### config.mk
export PLATFORM = asap7
export DESIGN_NAME = shift_reg_feeder
export DESIGN_NICKNAME = d
export VERILOG_FILES = /design/src/rtl/shift_reg_feeder.sv
export SDC_FILE = /design/constraint.sdc
export NUM_CORES = 1
export LEC_CHECK = 0
export BUFFER_PORTS_ARGS = -buffer_cell BUFx3_ASAP7_75t_R
export CAP_MARGIN = 0
export CORE_ASPECT_RATIO = 1.75
export CORE_UTILIZATION = 25
export CORNER = TC
export CTS_CLUSTER_DIAMETER = 50
export CTS_CLUSTER_SIZE = 30
export DETAILED_ROUTE_END_ITERATION = 12
export GPL_ROUTABILITY_DRIVEN = 0
export HOLD_SLACK_MARGIN = 15.0
export PLACE_DENSITY = 0.53
export SYNTH_ARGS = -nofsm -noshare
export SYNTH_HDL_FRONTEND = slang
export SYNTH_SLANG_ARGS = --single-unit
### constraint.sdc
# times in ps, capacitances in fF
create_clock -name clk -period 665 [get_ports clk]
set_input_delay 133 -clock clk [delete_from_list [all_inputs] [get_ports clk]]
set_output_delay 133 -clock clk [all_outputs]
set_load 1 [all_outputs]
### src/rtl/shift_reg_feeder.sv
// shift_reg_feeder: buffers {shift, data} words from a valid/ready upstream in a
// small FIFO and issues one word per issue slot onto the ShiftRegister inputs.
// A programmable idle gap follows each issue; a downstream hold blocks issue.
//
// Ports:
//   clk          clock, all logic on posedge
//   reset        synchronous, active-high
//   in_valid     upstream word valid
//   in_ready     FIFO can accept (count < DEPTH and not in reset)
//   in_data      upstream word
//   in_shift     per-word mode bit, stored with in_data
//   hold         downstream stall, blocks issue only
//   dataIn       registered word to ShiftRegister (holds when not issuing)
//   enable       registered, high one cycle per issued word
//   shiftEnable  registered, mode bit of issued word, 0 when enable=0
//   level        registered FIFO occupancy (only with FEEDER_LEVEL_EN defined)
//
// Build option: define FEEDER_LEVEL_EN to add the level output.

module shift_reg_feeder #(
  parameter int unsigned DATA_W     = 6,
  parameter int unsigned DEPTH      = 8,
  parameter int unsigned ADDR_W     = 3,
  parameter int unsigned GAP_CYCLES = 0
) (
  input  logic              clk,
  input  logic              reset,
  input  logic              in_valid,
  output logic              in_ready,
  input  logic [DATA_W-1:0] in_data,
  input  logic              in_shift,
  input  logic              hold,
  output logic [DATA_W-1:0] dataIn,
  output logic              enable,
`ifdef FEEDER_LEVEL_EN
  output logic              shiftEnable,
  output logic [ADDR_W:0]   level
`else
  output logic              shiftEnable
`endif
);

  localparam int unsigned CNT_W    = ADDR_W + 1;
  localparam int unsigned GAP_W    = (GAP_CYCLES > 1) ? $clog2(GAP_CYCLES) : 1;
  localparam int unsigned GAP_LOAD = (GAP_CYCLES > 0) ? (GAP_CYCLES - 1) : 0;

  typedef struct packed {
    logic              shift;
    logic [DATA_W-1:0] data;
  } entry_t;

  typedef enum logic [0:0] {
    ST_IDLE = 1'b0,
    ST_GAP  = 1'b1
  } state_t;

  entry_t            mem [DEPTH];
  entry_t            rd_entry;

  state_t            state_q, state_d;
  logic [GAP_W-1:0]  gap_q, gap_d;
  logic [ADDR_W-1:0] wr_ptr_q, wr_ptr_d;
  logic [ADDR_W-1:0] rd_ptr_q, rd_ptr_d;
  logic [CNT_W-1:0]  count_q, count_d;
  logic [DATA_W-1:0] data_q, data_d;
  logic              en_q, en_d;
  logic              sh_q, sh_d;

  logic              wr_en;
  logic              rd_en;

  // Flow control and issue qualification from registered state only
  assign in_ready = (count_q < CNT_W'(DEPTH)) && !reset;
  assign wr_en    = in_valid && in_ready;
  assign rd_en    = (state_q == ST_IDLE) && (count_q != '0) && !hold;
  assign rd_entry = mem[rd_ptr_q];

  // Next-state logic: pointers, occupancy, issue outputs and gap FSM
  always_comb begin
    state_d  = state_q;
    gap_d    = gap_q;
    wr_ptr_d = wr_ptr_q;
    rd_ptr_d = rd_ptr_q;
    count_d  = count_q;
    data_d   = data_q;
    en_d     = 1'b0;
    sh_d     = 1'b0;

    if (wr_en) begin
      wr_ptr_d = wr_ptr_q + ADDR_W'(1);
    end

    if (rd_en) begin
      rd_ptr_d = rd_ptr_q + ADDR_W'(1);
      data_d   = rd_entry.data;
      sh_d     = rd_entry.shift;
      en_d     = 1'b1;
    end

    // Simultaneous write and issue leave the count unchanged
    case ({wr_en, rd_en})
      2'b10:   count_d = count_q + CNT_W'(1);
      2'b01:   count_d = count_q - CNT_W'(1);
      default: count_d = count_q;
    endcase

    case (state_q)
      ST_IDLE: begin
        if (rd_en && (GAP_CYCLES > 0)) begin
          state_d = ST_GAP;
          gap_d   = GAP_W'(GAP_LOAD);
        end
      end
      ST_GAP: begin
        // Countdown ignores hold so a stall never lengthens the gap
        if (gap_q == '0) begin
          state_d = ST_IDLE;
        end else begin
          gap_d = gap_q - GAP_W'(1);
        end
      end
      default: state_d = ST_IDLE;
    endcase
  end

  // Control and output registers
  always_ff @(posedge clk) begin
    if (reset) begin
      state_q  <= ST_IDLE;
      gap_q    <= '0;
      wr_ptr_q <= '0;
      rd_ptr_q <= '0;
      count_q  <= '0;
      data_q   <= '0;
      en_q     <= 1'b0;
      sh_q     <= 1'b0;
    end else begin
      state_q  <= state_d;
      gap_q    <= gap_d;
      wr_ptr_q <= wr_ptr_d;
      rd_ptr_q <= rd_ptr_d;
      count_q  <= count_d;
      data_q   <= data_d;
      en_q     <= en_d;
      sh_q     <= sh_d;
    end
  end

  // Storage array; contents are don't-care while count is 0
  always_ff @(posedge clk) begin
    if (wr_en) begin
      mem[wr_ptr_q] <= entry_t'({in_shift, in_data});
    end
  end

  assign dataIn      = data_q;
  assign enable      = en_q;
  assign shiftEnable = sh_q;

`ifdef FEEDER_LEVEL_EN
  assign level = count_q;
`endif

endmodule

==> results of run 1 <==
-- worst paths after layout --
kind                    end  slack (ps)      start  cells after the start
setup / recovery   in_ready         308      reset                      4
hold / removal    mem[6][3]          65  mem[6][3]                      2
setup reg to reg  dataIn[2]         345       flop                      3
hold reg to reg   mem[6][3]          65  mem[6][3]                      2
-- per-stage QoR --
stage                     power [µW]  setup slack (ps)  util, %
after CTS                        403               308     28.0
after global routing             414               305     28.0
after global placement           324               307     27.3
after detailed placement         324               303     27.3
final                            399               308     28.0
after floorplan                  305               321        -
-- cells by family after synthesis --
group	synth area share, %
AOI/OAI and AO/OA	20.2
xor gates and xnor gates	1.61
adders and majority gates	0.404
buffers and inverters	8.13
DFF	44.4
and+or+nand+nor	25.2
-- critical path, delay by kind of cell --
kind | cells | cell delay, ps
buffers and inverters | 3 | 64
AND/OR/NAND/NOR | 1 | 24
-- routing by layer --
metal / vias to the layer above / track usage (%)
M6: 0 / 0
M1: 1284 / -
M3: 74 / 9.28
M4: 14 / 1.37
M5: 0 / 1.92
M2: 1686 / 8.90
M7: - / 0
-- where the power goes --
group | switching, µW | internal [µW]
logic | 47.5 | 68.5
registers | 24.8 | 176
clock network | 49.8 | 32.2
total | 122 | 277
-- synth_stat cells, drive strengths merged, types with 4 or more instances --
cell type  instances  area, µm²
DFFHQN            77       22.5
NAND2             59       5.16
INV               47       2.16
NOR2              36       3.15
AO21              32       2.97
OA211             29       3.38
OA21              28       2.86
BUF               18       1.95
AND2              13       1.14
OR4               11       1.17
AND4               6      0.671
AO22               6      0.787
OR3                6      0.525
AND3               5      0.554
XNOR2              4      0.656
-- final cells by class --
cell class	instances	area [µm²]	area share, %
Clock buffer	11	1.11	1.98
Multi-Input combinational cell	241	24.0	43.0
Timing Repair Buffer	19	1.66	2.98
Inverter	47	2.16	3.86
Clock inverter	5	0.423	0.757
Tap cell	138	4.02	7.21
Sequential cell	77	22.5	40.2
-- sequential cells by signal (all words and copies together), names as in the netlist, named ones only --
signal / cells
rd_ptr_q: 3
wr_ptr_q: 3
enable: 1
shiftEnable: 1
mem: 56
dataIn: 6
count_q: 4
==> results.toml, run 1 <==
[status]
outcome = "finished, final reports clean"

[power_and_ir_drop]
power_leakage_uw = 0.0481
ir_drop_v = 0.00242
power_density_nw_per_um2 = 7150

[route]
ant_nets = 0
via_count = 3058
drt-m2-wl_um = 370
wl_per_cell_um = 1.72
viasPerCell = 5.68
wl_m3_um = 485
dr.pass1.iters = 3
top_layer = "M5"
drtIter0Drc = 61
wl_m4_um = 47
drcViolationCount = 0
wl_um = 928

[timing]
finalSetupTns_ps = 0
hold_viol = 0
setup-violations-final = 0
min_period_ps = 357
holdWs_ps = 65.0
finClkSkew_ps = 4.99
min_period_over_period_pct = 53.7
relSlewSlack_pct = 20.2
worstMarginPinSlew_ps = 255
slew_viol_final = 0
grt_setup_unrepaired = "false"
fmax_ghz = 2.80

[clocking]
cts_buffers = 9
clock-sinks = 77
clk_latency_ps = 65
cts-root-buf = "BUFx4"
htree_levels = 3
postCtsSetupRepairBufs = 0
cts_resized = 0
cts_tree = "built"
postCtsHoldBufs = 0
cts.path.max_buffers = 2
path_clk_slew_ps = 24

[setup_path]
crit_type = "primary input to primary output"
crit_path_top_delay_cell = "BUFx3"
critPathMaxFanout = 15
worst_ep_arrival_time_ps = 224
crit_path_max_incr_delay_ps = 29
crit_path_frequent_cell = "BUFx3"
endpoint_kind = "primary output"
path_cells = "BUFx3, INVx8, AND2x2, BUFx3"
start_kind = "primary input"
crit_required_ps = 532

[synthesis]
synth_warnings = 1
async_reset_ff_share_pct = 0
ys.flop_type = "DFFHQNx1"
syn-num-nets = 395
avgSynthCellArea_um2 = 0.132
syn_inst = 383
syn_area_um2 = 50.6
ys_seq_area_share_pct = 44.4
ys_ff_latch = 77
synth.distinct_cells = 31

[die]
initial_core_util_pct = 25.4
core_um2 = 199
die_h_um = 20.8
rows = 69
die_w_um = 12.8
num_io_pins = 20
die_area_um2 = 265

[global_route]
grt.overflow.total = 0
grt_max_degree = 57
grt_pass1_wl_um = 1440
grtUsageTotal_pct = 4.41
grt_pass1_vias = 2797

[placement]
placed_cells = 522
hpwl_um = 656
io_buffers = 19
place_area_um2 = 54.3

[final_layout]
final_cell_mix = "76 x DFFHQNx1, 59 x NAND2x1, 46 x INVx1"
nets = 407
final_common_cell = "DFFHQNx1"
drive_above_1_share_pct = 33.3
diodes = 0
final_area_um2 = 55.8
areaGrowthSynthToFinish_pct = 10.4
n_fill_cell = 910
fin_cells = 538

[worst_hold_path]
min_path_type = "flop to flop"

[flow_run]
max-cap-violations = 0
No activity file was read; power rests on OpenSTA's default activity.
==> run 2: changes to the inputs <==
- ABC_AREA: not set -> 1
- PLACE_DENSITY: 0.53 -> 0.54
- clock period: 665 -> 295 ps (I/O delays scaled with it)
==> run 2 against run 1 <==
- cell area rose by 15%
- worst hold slack got worse by 38 ps
- critical path type is now flop to flop
- count of clock-buffer cells in the layout rose by 2
- highest routed layer unchanged
- synthesized cell count rose by 21%
==> results.toml, run 2 <==
[power_and_ir_drop]
ir_drop_v = 0.00278
power_leakage_uw = 0.0533
p_total_uw = 918
power_frac_seq_pct = 45.6
power_density_nw_per_um2 = 14300
p_clk_share_pct = 20.7
switchingPower_uw = 320
p_sw_share_pct = 34.8
pwr-share-comb_pct = 33.7
p_int_uw = 598

[final_layout]
final_common_cell = "NAND2x1"
diodes = 0
drive_above_1_share_pct = 17.5
nets = 498
largest_register_ffs = 56
final_cell_mix = "83 x NAND2x1, 77 x DFFHQNx1, 60 x AO21x1"
areaGrowthSynthToFinish_pct = 11.4
n_fill_cell = 1041
largest-register = "mem"

[route]
ant_nets = 0
dr.pass1.iters = 4
drcViolationCount = 0
viasPerCell = 5.86
wl_um = 1220
via_count = 3746
wl_per_cell_um = 1.91
drtIter0Drc = 55

[clocking]
cts_buffers = 9
cts.path.max_buffers = 2
clk_latency_ps = 64
htree_levels = 3
cts-root-buf = "BUFx4"
path_clk_slew_ps = 24
clock-sinks = 77
cts_tree = "built"

[setup_path]
crit_path_top_delay_cell = "DFFHQNx1"
path_cells = "NAND2x1, OAI21x1, BUFx3, XOR2x2, AND2x2, NOR2x1"
path_buf_inv = 1
crit_required_ps = 347
critPathMaxFanout = 21
worst_ep_arrival_time_ps = 318
endpoint_kind = "flop"
crit_type = "flop to flop"
start_kind = "flop"
crit_path_max_incr_delay_ps = 74
cpLargestDelayFamily = "flip-flops"

[timing]
finalSetupTns_ps = 0
min_period_ps = 265
relSlewSlack_pct = 65.8
grt_setup_unrepaired = "false"
finClkSkew_ps = 3.84
fmax_ghz = 3.77
setup-violations-final = 0
hold_viol = 0
min_period_over_period_pct = 90.0
worstMarginPinSlew_ps = 110
slew_viol_final = 0

[synthesis]
ys.flop_type = "DFFHQNx1"
async_reset_ff_share_pct = 0
syn_inst = 463
syn-num-nets = 475
yosys.area.top_type = "DFFHQNx1"
synth.distinct_cells = 27
synth_warnings = 1
ys_seq_area_share_pct = 38.9
synthTopCellsByCount = "83 x NAND2x1, 77 x DFFHQNx1, 60 x AO21x1"
syn_area_um2 = 57.8
avgSynthCellArea_um2 = 0.125
synth_top_cells_by_area = "DFFHQNx1 39%, NAND2x1 13%, AOI21x1 9.5%"
ys_ff_latch = 77
yosysTopAreaCellShare_pct = 38.9
synth_most_common_cell = "NAND2x1"

[global_route]
grtUsageTotal_pct = 5.24
grt_pass1_vias = 3653
grt_max_degree = 35
grt.overflow.total = 0
grt_pass1_wl_um = 1890

[status]
outcome = "finished, final reports clean"

[placement]
io_buffers = 19
hpwl_um = 931

[die]
num_io_pins = 20
rows = 74
core_um2 = 229
die_area_um2 = 298
initial_core_util_pct = 25.3
die_w_um = 13.5
die_h_um = 22.1

[flow_run]
max-cap-violations = 0

[worst_hold_path]
min_path_type = "primary input to flop"
==> run 2: worst reg2reg max path, stage delays in order, from the launching register on <==
cell	delay [ps]
DFFHQNx1	74
NAND2x1	26
OAI21x1	19
BUFx3	47
XOR2x2	53
AND2x2	25
NOR2x1	11
==> run 2: metrics by stage <==
stage	utilization, %	hold WS, ps	instances	worst slack, ps	instance area (µm²)
floorplan	-	54.3	463	10.4	57.8
global placement	27.4	57.2	621	28.5	62.7
detailed placement	27.4	57.8	621	27.6	62.7
CTS	28.1	15.5	638	28.7	64.3
global route	28.1	23.4	639	21.4	64.4
finish	28.1	26.6	639	29.6	64.4
==> run 2: power groups by stage <==
stage / logic [µW] / registers, µW / clock network, µW
after global placement: 309 / 432 / 0
after floorplan: 272 / 427 / 0
after global routing: 326 / 421 / 201
after CTS: 312 / 419 / 193
final: 309 / 419 / 190
after detailed placement: 310 / 433 / 0
==> run 2: timing repair <==
action	CTS	global route
endpoints found under the hold margin	2	1
setup buffers	0	0
hold buffers	1	1
gates resized for setup	0	0
endpoints found under the setup margin	0	0
==> run 2: final timing paths <==
kind | slack, ps | start | depth (start not counted) | endpoint
worst min register to register | 58 | wr_ptr_q[2] | 1 | wr_ptr_q[2]
worst max register to register | 30 | count_q[3] | 6 | count_q[0]
worst min-delay path | 27 | reset | 3 | count_q[2]
worst max-delay path | 30 | count_q[3] | 6 | count_q[0]
==> run 2: kinds of logic after synthesis <==
kind of cell             after synthesis  synth area share [%]
adder cells (fa/ha/maj)                1                 0.353
buffers and inverters                 73                  8.23
AO/OA/AOI/OAI                        136                  24.5
AND/OR/NAND/NOR                      173                  27.3
flip-flops                            77                  38.9
XOR/XNOR                               3                 0.833
==> run 2: layer usage <==
| metal | GRT usage (%) | vias to the layer above | wire, µm |
|---|---|---|---|
| M2 | 9.10 | 2051 | 401 |
| M7 | 0 | - | 0 |
| M4 | 0.796 | 23 | 46 |
| M6 | 0 | 0 | 0 |
| M5 | 2.09 | 0 | 35 |
| M3 | 13.0 | 119 | 738 |
| M1 | - | 1553 | - |
==> run 2: area by class of cell <==
class | instances | area [µm²] | area share, %
clock inverters | 3 | 0.219 | 0.340
flip-flops and latches | 77 | 22.5 | 34.9
repair buffers | 35 | 3.09 | 4.80
inverters | 50 | 2.39 | 3.71
clock buffers | 13 | 1.34 | 2.08
well taps | 148 | 4.32 | 6.70
multi-input cells | 313 | 30.6 | 47.5
